### src/rtl/edsac_pkg.sv
// Shared constants and types for the EDSAC initial-orders loading path.
package edsac_pkg;

  localparam int unsigned WORD_BITS_SHORT    = 17;
  localparam int unsigned INITIAL_ORDERS_LEN = 31;
  localparam int unsigned STORE_ADDR_W       = 10;

  typedef enum logic [2:0] {
    IDLE  = 3'd0,
    CLEAR = 3'd1,
    SHIFT = 3'd2,
    WRITE = 3'd3,
    DONE  = 3'd4
  } seq_state_e;

  // Counter width able to hold 0..n-1, never narrower than one bit.
  function automatic int unsigned cnt_w(input int unsigned n);
    return (n <= 1) ? 1 : $clog2(n);
  endfunction

endpackage

### src/rtl/initial_orders_sequencer_io_word_assembler.sv
// Serial-to-parallel assembler: builds one short word LSB first and flags the
// cycle its final bit is accepted.
module io_word_assembler
  import edsac_pkg::*;
#(
  parameter int unsigned WORD_BITS = WORD_BITS_SHORT
) (
  input  logic                 clk,
  input  logic                 rst,
  input  logic                 clear,
  input  logic                 shift_en,
  input  logic                 bit_in,
  output logic [WORD_BITS-1:0] word,
  output logic                 word_done_c
);

  localparam int unsigned      CNT_W    = cnt_w(WORD_BITS);
  localparam logic [CNT_W-1:0] LAST_BIT = CNT_W'(WORD_BITS - 1);

  logic [CNT_W-1:0] bit_cnt;

  assign word_done_c = shift_en && (bit_cnt == LAST_BIT);

  // New bits enter at the MSB so the first bit received ends up in bit 0.
  always_ff @(posedge clk) begin
    if (rst || clear) begin
      word    <= '0;
      bit_cnt <= '0;
    end else if (shift_en) begin
      word    <= {bit_in, word[WORD_BITS-1:1]};
      bit_cnt <= word_done_c ? '0 : bit_cnt + CNT_W'(1);
    end
  end

endmodule

### src/rtl/initial_orders_sequencer.sv
// Start-up controller: clears sequence control, loads the serial initial orders
// into store from address 0, then releases the starter and flags boot.
module initial_orders_sequencer
  import edsac_pkg::*;
#(
  parameter int unsigned WORD_BITS  = WORD_BITS_SHORT,
  parameter int unsigned NUM_ORDERS = INITIAL_ORDERS_LEN,
  parameter int unsigned ADDR_W     = STORE_ADDR_W
) (
  input  logic                 clk,
  input  logic                 rst,
  input  logic                 start,
  input  logic                 stop_req,
  input  logic                 serial_in,
  input  logic                 serial_valid,
  output logic                 serial_ready,
  output logic                 st_we,
  output logic [ADDR_W-1:0]    st_addr,
  output logic [WORD_BITS-1:0] st_data,
  input  logic                 st_ack,
  output logic                 reset_sct,
  output logic                 starter,
  output logic                 boot_valid,
  output logic                 busy
);

  localparam logic [ADDR_W-1:0] LAST_ADDR = ADDR_W'(NUM_ORDERS - 1);

  if ((NUM_ORDERS == 0) || (NUM_ORDERS > (32'd1 << ADDR_W))) begin : g_cfg_check
    $error("initial_orders_sequencer: NUM_ORDERS must lie in 1..2**ADDR_W");
  end

  seq_state_e           state_q, state_nx;
  logic                 start_d;
  logic                 start_edge_c;
  logic                 shift_en_c;
  logic                 word_done_c;
  logic                 clear_c;
  logic [WORD_BITS-1:0] word;
  logic [ADDR_W-1:0]    word_cnt_q, word_cnt_nx;

  logic serial_ready_nx, st_we_nx, reset_sct_nx, starter_nx, boot_valid_nx, busy_nx;

  assign start_edge_c = start && !start_d;
  assign clear_c      = (state_q == CLEAR);
  // An abort cycle accepts no further bits.
  assign shift_en_c   = (state_q == SHIFT) && serial_valid && !stop_req;

  io_word_assembler #(
    .WORD_BITS (WORD_BITS)
  ) u_asm (
    .clk         (clk),
    .rst         (rst),
    .clear       (clear_c),
    .shift_en    (shift_en_c),
    .bit_in      (serial_in),
    .word        (word),
    .word_done_c (word_done_c)
  );

  // Next state and word counter; stop_req outranks st_ack while loading.
  always_comb begin
    state_nx    = state_q;
    word_cnt_nx = word_cnt_q;
    case (state_q)
      IDLE: begin
        if (start_edge_c) state_nx = CLEAR;
      end
      CLEAR: begin
        word_cnt_nx = '0;
        state_nx    = stop_req ? IDLE : SHIFT;
      end
      SHIFT: begin
        if (stop_req)         state_nx = IDLE;
        else if (word_done_c) state_nx = WRITE;
      end
      WRITE: begin
        if (stop_req) begin
          state_nx = IDLE;
        end else if (st_ack) begin
          if (word_cnt_q == LAST_ADDR) begin
            state_nx = DONE;
          end else begin
            word_cnt_nx = word_cnt_q + ADDR_W'(1);
            state_nx    = SHIFT;
          end
        end
      end
      DONE:    state_nx = IDLE;
      default: state_nx = IDLE;
    endcase

    // Outputs are decoded from the next state so they register in step with it.
    serial_ready_nx = (state_nx == SHIFT);
    st_we_nx        = (state_nx == WRITE);
    reset_sct_nx    = (state_nx == CLEAR);
    starter_nx      = (state_nx == CLEAR) || (state_nx == SHIFT) || (state_nx == WRITE);
    boot_valid_nx   = (state_nx == DONE);
    busy_nx         = (state_nx != IDLE);
  end

  always_ff @(posedge clk) begin
    if (rst) begin
      state_q      <= IDLE;
      start_d      <= 1'b0;
      word_cnt_q   <= '0;
      serial_ready <= 1'b0;
      st_we        <= 1'b0;
      reset_sct    <= 1'b0;
      starter      <= 1'b0;
      boot_valid   <= 1'b0;
      busy         <= 1'b0;
    end else begin
      state_q      <= state_nx;
      start_d      <= start;
      word_cnt_q   <= word_cnt_nx;
      serial_ready <= serial_ready_nx;
      st_we        <= st_we_nx;
      reset_sct    <= reset_sct_nx;
      starter      <= starter_nx;
      boot_valid   <= boot_valid_nx;
      busy         <= busy_nx;
    end
  end

  // Address and data come straight from registers and hold through WRITE.
  assign st_addr = word_cnt_q;
  assign st_data = word;

endmodule

### config.mk
export PLATFORM = asap7
export DESIGN_NAME = initial_orders_sequencer
export DESIGN_NICKNAME = d
export VERILOG_FILES = /design/src/rtl/edsac_pkg.sv /design/src/rtl/initial_orders_sequencer_io_word_assembler.sv /design/src/rtl/initial_orders_sequencer.sv
export SDC_FILE = /design/constraint.sdc
export NUM_CORES = 1
export LEC_CHECK = 0
export BUFFER_PORTS_ARGS = -buffer_cell BUFx4_ASAP7_75t_R
export CAP_MARGIN = 20
export CORE_MARGIN = 1
export CORE_UTILIZATION = 35
export CORNER = BC
export CTS_BUF_LIST = BUFx4_ASAP7_75t_R BUFx8_ASAP7_75t_R
export CTS_CLUSTER_DIAMETER = 8
export CTS_CLUSTER_SIZE = 25
export DETAILED_ROUTE_END_ITERATION = 12
export PLACE_DENSITY_LB_ADDON = 0.3
export SYNTH_ARGS = -nofsm -noshare
export SYNTH_HDL_FRONTEND = slang
export SYNTH_SLANG_ARGS = --single-unit
### constraint.sdc
# times in ps, capacitances in fF
create_clock -name clk -period 190 [get_ports clk]
set_input_delay 19 -clock clk [delete_from_list [all_inputs] [get_ports clk]]
set_output_delay 19 -clock clk [all_outputs]
set_load 1 [all_outputs]
==> results of run 1 <==
==> state kept, by name, summed over array words and instances, names as in the netlist <==
| register | count |
|---|---|
| u_asm.word | 17 |
| st_addr | 10 |
| u_asm.bit_cnt | 5 |
| state_q | 2 |
| boot_valid | 1 |
| busy | 1 |
| reset_sct | 1 |
| serial_ready | 1 |
| st_we | 1 |
| start_d | 1 |
| starter | 1 |
==> metrics by stage <==
stage	hold WS, ps	area (um2)
global placement	37.9	34.0
CTS	0.509	34.9
global route	2.73	35.0
finish	3.16	35.0
detailed placement	38.1	34.0
floorplan	22.0	27.7
==> cells by family after synthesis <==
logic type,synth area share (%)
and+or+nand+nor,26.3
buffers and inverters,10.7
AOI/OAI and AO/OA,19.8
DFF,43.2
==> worst paths after layout <==
check / start / end / slack, ps / cells past startpoint
worst max register to register: st_addr[2] / st_addr[9] / 7 / 5
worst min register to register: u_asm.bit_cnt[3] / u_asm.bit_cnt[3] / 49 / 2
worst min-delay path: rst / st_addr[7] / 3 / 3
worst max-delay path: st_addr[2] / st_addr[9] / 7 / 5
==> area by class of cell <==
| class | count | area [um2] | share of cell area [%] |
|---|---|---|---|
| flip-flops and latches | 41 | 12.0 | 34.1 |
| clock buffers | 5 | 0.510 | 1.46 |
| repair buffers | 58 | 5.82 | 16.6 |
| inverters | 43 | 1.90 | 5.41 |
| clock inverters | 3 | 0.204 | 0.583 |
| well taps | 64 | 1.87 | 5.33 |
| multi-input cells | 123 | 12.8 | 36.5 |
==> routing by layer <==
layer	GRT usage, %	vias up
M3	9.75	77
M2	11.8	1036
M6	0	0
M1	-	831
M4	1.40	26
M5	2.67	0
M7	0	-
==> Yosys cell counts (all sizes together) <==
cell type / count / area (um2)
AND3: 8 / 0.729
AO22: 1 / 0.146
DFFHQN: 41 / 12.0
AOI21: 3 / 0.350
OR5: 2 / 0.233
OAI21: 6 / 0.700
AND5: 3 / 0.350
INV: 43 / 1.90
AO21: 8 / 0.700
NAND2: 26 / 2.27
OA31: 1 / 0.219
OR3: 8 / 0.846
OA221: 1 / 0.233
OR4: 6 / 0.627
AO32: 1 / 0.117
NOR2: 5 / 0.437
OA21: 3 / 0.306
OA211: 22 / 2.57
AND4: 1 / 0.102
NOR3: 2 / 0.321
BUF: 12 / 1.08
OR2: 6 / 0.583
AO221: 1 / 0.146
AND2: 9 / 0.787
==> critical path, stage by stage, from the launching register on <==
cell and delay [ps]:
DFFHQNx1 46, OR3x2 28, OR4x2 39, OR4x1 32, OAI21x1 10, AND3x2 20
==> power by group <==
group	internal [mW]	switching, mW
clock	0.0701	0.114
sequential	0.329	0.00228
combinational	0.0220	0.0199
==> timing repair <==
action | in CTS | in global routing
hold buffers | 3 | 1
endpoints found under the hold margin | 5 | 1
resized for setup | 0 | 0
==> flow_summary.yaml, run 1 <==
clock_network:
  numCtsBuffers: 5
  clockBufferDepth: 2
  clk_pin_slew_worst_paths_ps: 19
  clock-root-buffer: "BUFx4"
  postCtsSetupRepairBufs: 0
  cts-htree-levels: 2
  cts.sinks: 41
  clock_latency_ps: 42
  cts_tree: "built"
sta:
  min_period_ps: 183
  setup_tns_ps: 0
  rsz0062_at_grt: "no"
  setup_viol: 0
  slew_violations: 0
  finClkSkew_ps: 2.48
  tightest_slew_ps: 56.7
  finalWorstSetupSlack_ps: 6.75
  finalHoldViolations: 0
  finalCritPeriodShare_pct: 96.4
  timing.fmax_mhz: 5460
  timing.slew.headroom_pct: 82.3
power_and_ir_drop:
  p_total_uw: 557
  p_leak_nw: 24.7
  ir_drop_mv: 5.50
  power_density_nw_per_um2: 15900
floorplanning:
  dieArea_um2: 119
  num_rows: 32
  start_util_pct: 36.2
  core_um2: 76.5
  die_y_um: 10.9
  die_w_um: 10.9
  pin_count: 40
route:
  ant_nets: 0
  num_vias: 1970
  routed-wl-m4_um: 26
  post-route-drc-count: 0
  wl_per_cell_um: 1.44
  drt_iter0_markers: 55
  via_per_inst: 5.85
  top_layer: "M5"
  first_pass_iters: 3
  route.m3.wl_um: 224
  wl_um: 486
  m2_length_um: 212
placed_design:
  dpl.cell_count: 325
  hpwl_um: 354
  dp_worst_setup_slack_ps: 5.01
  gp_congestion: 0.529
  portBuffers: 39
layout:
  syn_to_final_growth_pct: 26.4
  diodes: 0
  fill_cells: 409
  drive_gt1_share_pct: 42.9
  nets: 279
  layout_common_cells: "BUFx4 (44), INVx1 (42), DFFHQNx1 (41), NAND2x1 (26), OA211x2 (22)"
  fin_cells: 337
  final_util_pct: 45.8
  layout_commonest_cell: "BUFx4"
grt:
  grt_pass1_vias: 1905
  grtUsageTotal_pct: 5.22
  overflow: 0
  grt_max_degree: 26
  grt_pass1_wl_um: 834
yosys:
  synth_seq_area_share_pct: 43.2
  syn_inst: 219
  ys_warn_count: 1
  syn_nets: 226
  syn-cell-area_um2: 27.7
  yosysUniqueCellTypes: 33
  ys_ff_latch: 41
  syn_avg_cell_area_um2: 0.126
worst_setup_path:
  worstPathArrival_ps: 218
  required_ps: 225
  crit_path_end_kind: "register"
  crit_path_start_kind: "register"
  path_max_fanout: 6
  setup.worst_path.class: "reg2reg"
job:
  maxCapViolations: 0
status:
  outcome: "complete, no violations"
hold_path:
  holdCritPathClass: "in2reg"
(Power assumes the default switching activity.)
==> inputs of run 2 (changes only) <==
--- a/config.mk
+++ b/config.mk
@@ -14,6 +14,7 @@
 export CTS_CLUSTER_DIAMETER = 8
 export CTS_CLUSTER_SIZE = 25
 export DETAILED_ROUTE_END_ITERATION = 12
+export GPL_TIMING_DRIVEN = 0
 export PLACE_DENSITY_LB_ADDON = 0.3
 export SYNTH_ARGS = -nofsm -noshare
 export SYNTH_HDL_FRONTEND = slang
==> run 2 against run 1 <==
Net effect:
- clock-buffer cell count rose by 1
- core utilization rose by 0.51 points
- combinational power rose by 3%
- sequential power barely moved
- global-route usage fell by 0.10 points
- critical path depth rose by 1
- largest cell class unchanged
- largest power group unchanged
==> flow_summary.yaml, run 2 (synthesis gave the netlist of run 1 again) <==
placed_design:
  gp_congestion: 0.528
  dp_worst_setup_slack_ps: -7.95
  hpwl_um: 355
  portBuffers: 38
worst_setup_path:
  crit_path_top_delay_cell: "DFFHQNx1"
  cp_top_family: "simple AND/OR/NAND/NOR gates"
  crit_path_start_kind: "register"
  crit_buf_inv: 2
  crit_path_end_kind: "register"
  crit_chain: "INVx2, OR5x1, AO21x1, BUFx4f, NOR3x1, OA31x2"
  path_max_fanout: 9
  setup.worst_path.class: "reg2reg"
  max_stage_delay_ps: 49
  worstPathArrival_ps: 218
  required_ps: 224
  rrSetupSlack_ps: 6
layout:
  regArea_um2: 12.0
  fill_cells: 418
  syn_to_final_growth_pct: 27.8
  largest_reg_flops: 17
  largest-register: "u_asm.word"
  multi_input_area_um2: 12.8
  drive_gt1_share_pct: 44.8
  diodes: 0
  final_util_pct: 46.3
  layout_commonest_cell: "BUFx4"
  layout_common_cells: "BUFx4 (44), INVx1 (42), DFFHQNx1 (40), NAND2x1 (26), OA211x2 (22)"
  nets: 285
clock_network:
  clock_latency_ps: 42
  numCtsBuffers: 5
  clock-root-buffer: "BUFx4"
  cts.sinks: 41
  clk_pin_slew_worst_paths_ps: 19
  cts_tree: "built"
  clockBufferDepth: 2
  cts-htree-levels: 2
sta:
  timing.fmax_mhz: 5440
  finalHoldViolations: 0
  finalWorstSetupSlack_ps: 6.26
  finClkSkew_ps: 2.79
  timing.slew.headroom_pct: 85.1
  slew_violations: 0
  whs_ps: 4.32
  rsz0062_at_grt: "no"
  finalCritPeriodShare_pct: 96.7
  setup_tns_ps: 0
  min_period_ps: 184
  setup_viol: 0
  tightest_slew_ps: 47.7
hold_path:
  holdCritPathClass: "in2reg"
route:
  drt_iter0_markers: 55
  via_per_inst: 5.81
  num_vias: 1994
  post-route-drc-count: 0
  wl_um: 491
  ant_nets: 0
  wl_per_cell_um: 1.43
  first_pass_iters: 3
job:
  maxCapViolations: 0
floorplanning:
  die_y_um: 10.9
  dieArea_um2: 119
  pin_count: 40
  start_util_pct: 36.2
  core_um2: 76.5
  num_rows: 32
  die_w_um: 10.9
grt:
  grt_pass1_wl_um: 817
  overflow: 0
  grt_max_degree: 14
  grtUsageTotal_pct: 5.12
  grt_pass1_vias: 1863
power_and_ir_drop:
  p_leak_nw: 25.0
  ir_drop_mv: 4.09
  power_density_nw_per_um2: 16100
status:
  outcome: "complete, no violations"
## run 2: worst paths after layout
| check | startpoint | endpoint | cells after the start |
|---|---|---|---|
| worst max register to register | boot_valid | st_addr[6] | 6 |
| worst min register to register | u_asm.bit_cnt[3] | u_asm.bit_cnt[3] | 2 |
| worst max-delay path | boot_valid | st_addr[6] | 6 |
| worst min-delay path | rst | st_addr[7] | 3 |
## run 2: final cells by class
class | count | share of cell area [%]
multi-input cells | 123 | 36.1
flip-flops and latches | 41 | 33.8
repair buffers | 52 | 14.2
inverters | 43 | 5.35
well taps | 64 | 5.27
plain buffers | 12 | 3.05
clock buffers | 6 | 1.73
clock inverters | 2 | 0.494
## run 2: stage by stage
stage               cell area (um2)  power [mW]  instances
floorplan                      27.7       0.371        219
global placement               33.4       0.385        321
detailed placement             33.4       0.385        321
CTS                            34.6       0.574        334
global route                   35.4       0.585        343
finish                         35.4       0.571        343
## run 2: power breakdown
group	internal (mW)	switching (mW)	leakage, nW
registers	0.329	0.00181	6.79
logic	0.0225	0.0206	17.6
clock network	0.0823	0.114	0.587
## run 2: what timing repair did
action                                 4_1_cts  5_1_grt
endpoints found under the hold margin        5        1
setup buffers                                2        7
resized for setup                            0        2
cloned                                       0        1
hold buffers                                 3        1
setup endpoints to repair                    2       18
pin swaps                                    0        4
## run 2: per-layer routing
metal / GRT usage (%) / part of all wire [%] / up-vias / wire [um]
M7: 0 / 0 / - / 0
M6: 0 / 0 / 0 / 0
M5: 2.50 / 5.3 / 0 / 26
M4: 1.64 / 5.1 / 29 / 25
M3: 9.17 / 45 / 71 / 221
M2: 11.9 / 44 / 1051 / 218
M1: - / - / 843 / -
## run 2: worst min-delay path, cell delays in order
cell	delay [ps]
BUFx2	10
BUFx2	21
AOI21x1	8
==> inputs of run 3 (changes only) <==
--- a/config.mk
+++ b/config.mk
@@ -16,6 +16,9 @@
 export DETAILED_ROUTE_END_ITERATION = 12
 export GPL_TIMING_DRIVEN = 0
 export PLACE_DENSITY_LB_ADDON = 0.3
+export SLEW_MARGIN = 20
 export SYNTH_ARGS = -nofsm -noshare
 export SYNTH_HDL_FRONTEND = slang
+export SYNTH_HIERARCHICAL = 1
+export SYNTH_MINIMUM_KEEP_SIZE = 0
 export SYNTH_SLANG_ARGS = --single-unit
==> run 3 against run 2 <==
Net effect:
- the run now ends with negative setup slack unresolved
- final cell count fell by 2.3%
- total power rose by 2.6%
- register-to-register slack got worse by 15 ps
- sequential share of layout area fell by 0.39 points
- core utilization fell by 1.3 points
- synthesized cell count fell by 1.8%
- cell area rose by 1.4%
- hold slack improved by 1.6 ps
- clock-buffer cell count rose by 1
- clock power rose by 6%
- setup slack got worse by 15 ps
- critical path type unchanged
- largest cell class unchanged
- largest power group unchanged
- highest routed layer unchanged
==> flow_summary.yaml, run 3 <==
yosys:
  synth_compound_area_share_pct: 21.7
  yosysTopAreaCell: "DFFHQNx1"
  ys_ff_latch: 41
  synthTopCellsByArea: "DFFHQNx1 (42%), OA211x2 (7.0%), INVx1 (6.3%)"
  synth_adder_area_share_pct: 0
  syn_nets: 222
  synth_top_area_share_pct: 41.9
  synth_seq_area_share_pct: 41.9
  yosys.area_share.simple_pct: 26.5
  synth.top_cells.by_count: "DFFHQNx1 (41), INVx1 (41), NAND2x1 (19)"
  synth_xor_area_share_pct: 0.563
  synth_comb_area_leader: "simple AND/OR/NAND/NOR gates"
  syn_avg_cell_area_um2: 0.133
  syn-cell-area_um2: 28.5
  yosysUniqueCellTypes: 31
  ys_warn_count: 33
  ys.flop_type: "DFFHQNx1"
  synthArstFlopShare_pct: 0
  syn_inst: 215
power_and_ir_drop:
  p_leak_nw: 23.4
  power_density_nw_per_um2: 16300
  p_total_uw: 586
  ir_drop_mv: 3.77
floorplanning:
  pin_count: 40
  num_rows: 33
  dieArea_um2: 122
  start_util_pct: 35.7
  die_w_um: 11.0
  core_um2: 79.9
  die_y_um: 11.0
layout:
  layout_common_cells: "BUFx4 (45), INVx1 (41), DFFHQNx1 (38), NAND2x1 (19), OA211x2 (17)"
  layout_commonest_cell: "BUFx4"
  largest-register: "u_asm/word"
  finalInstanceArea_um2: 35.9
  diodes: 0
  largest_reg_flops: 17
  nets: 275
  drive_gt1_share_pct: 40.9
  syn_to_final_growth_pct: 26.0
grt:
  grt_pass1_vias: 1955
  overflow: 0
  grtUsageTotal_pct: 5.38
  grt_max_degree: 13
  grt_pass1_wl_um: 849
worst_setup_path:
  reg2reg_to: "starter"
  rrSetupSlack_ps: -9
  worstPathArrival_ps: 235
  required_ps: 226
  path_max_fanout: 3
  crit_path_start_kind: "register"
  reg2regPathDepth: 8
  crit_path_end_kind: "register"
  reg2reg_from: "state_q[1]"
  setup.worst_path.class: "reg2reg"
clock_network:
  cts.sinks: 41
  clockBufferDepth: 2
  clock-root-buffer: "BUFx4"
  cts-htree-levels: 2
  cts_tree: "built"
  clk_pin_slew_worst_paths_ps: 19
  clock_latency_ps: 42
  numCtsBuffers: 5
route:
  via_per_inst: 5.92
  wl_um: 506
  ant_nets: 0
  post-route-drc-count: 0
  num_vias: 1982
  drt_iter0_markers: 33
  first_pass_iters: 3
  wl_per_cell_um: 1.51
sta:
  setup_viol: 2
  finClkSkew_ps: 2.70
  timing.slew.headroom_pct: 84.9
  finalCritPeriodShare_pct: 105
  rsz0062_at_grt: "yes"
  timing.fmax_mhz: 5030
  tightest_slew_ps: 48.3
  finalHoldViolations: 0
  min_period_ps: 199
  slew_violations: 0
  finalWorstSetupSlack_ps: -8.81
  setup_tns_ps: -15.1
hold_path:
  hold_start: "start"
  whs_path_depth: 3
  hold_end: "start_d"
  holdCritPathClass: "in2reg"
job:
  maxCapViolations: 0
placed_design:
  gp_congestion: 0.548
  hpwl_um: 383
  place_area_um2: 34.5
  portBuffers: 39
status:
  outcome: "finished, violations left"
  violations: "negative setup slack"
-- run 3: cell count changes in the layout (fill, tap and decap cells not counted), moves of 3 or more --
cell      previous run  this run
AND3x1               6        13
AOI211x1             0         7
BUFx2               13         6
NAND2x1             26        19
OA211x2             22        17
AO31x2               0         3
BUFx3               10         7
OR3x4                3         0
OR5x1                2         5
-- run 3: cells by family (layout without fill, tap and decap cells) --
group                     Yosys count  in the layout
and+or+nand+nor                    74             74
DFF                                41             41
xor gates and xnor gates            1              1
AOI/OAI and AO/OA                  48             48
buffers and inverters              51            105
-- run 3: per-stage QoR --
| stage | cells | hold WS, ps | util, % | setup WS (ps) |
|---|---|---|---|---|
| after floorplan | 215 | 20.0 | - | -35.2 |
| after global placement | 320 | 39.6 | 43.2 | -44.7 |
| after detailed placement | 320 | 39.3 | 43.2 | -44.4 |
| after CTS | 335 | 0.740 | 45.0 | -16.2 |
| after global routing | 335 | 4.67 | 45.0 | -14.3 |
| final | 335 | 5.95 | 45.0 | -8.81 |
-- run 3: layer usage --
layer	up-vias	global-route usage (%)	wire [um]
M7	-	0	0
M6	0	0	0
M5	0	1.98	16
M4	23	2.50	36
M3	64	10.4	236
M2	1063	11.5	218
M1	832	-	-
-- run 3: critical path, cell delays in order (launching register included) --
cell	delay (ps)
DFFHQNx2	45
NOR2x1	12
AND4x2	31
AND3x4	22
AND2x4	13
AO21x1	11
AND3x1	22
AO21x1	20
OR2x2	17
-- run 3: worst max path at each step --
stage	start	to	slack (ps)
after floorplan	state_q[1]	starter	-35
after global placement	state_q[1]	starter	-45
after detailed placement	state_q[1]	starter	-44
after CTS	state_q[1]	starter	-16
after global routing	state_q[1]	starter	-14
final	state_q[1]	starter	-9
-- run 3: cell type report --
type	count	area, um2
flip-flops and latches	41	12.0
clock buffers	7	0.787
clock inverters	1	0.0729
well taps	66	1.92
inverters	44	1.98
repair buffers	47	4.65
multi-input cells	123	14.0
plain buffers	6	0.525
fillers	432	44.0
-- run 3: repair_timing --
item,CTS,global route
setup buffers,6,0
hold endpoints to repair,3,1
pin swaps,5,4
gates cloned,0,0
endpoints found under the setup margin,6,5
resized for setup,1,1
hold buffers,1,1
-- run 3: power breakdown --
group / internal, mW / switching, mW
clock network: 0.102 / 0.107
logic: 0.0220 / 0.0224
registers: 0.330 / 0.00271
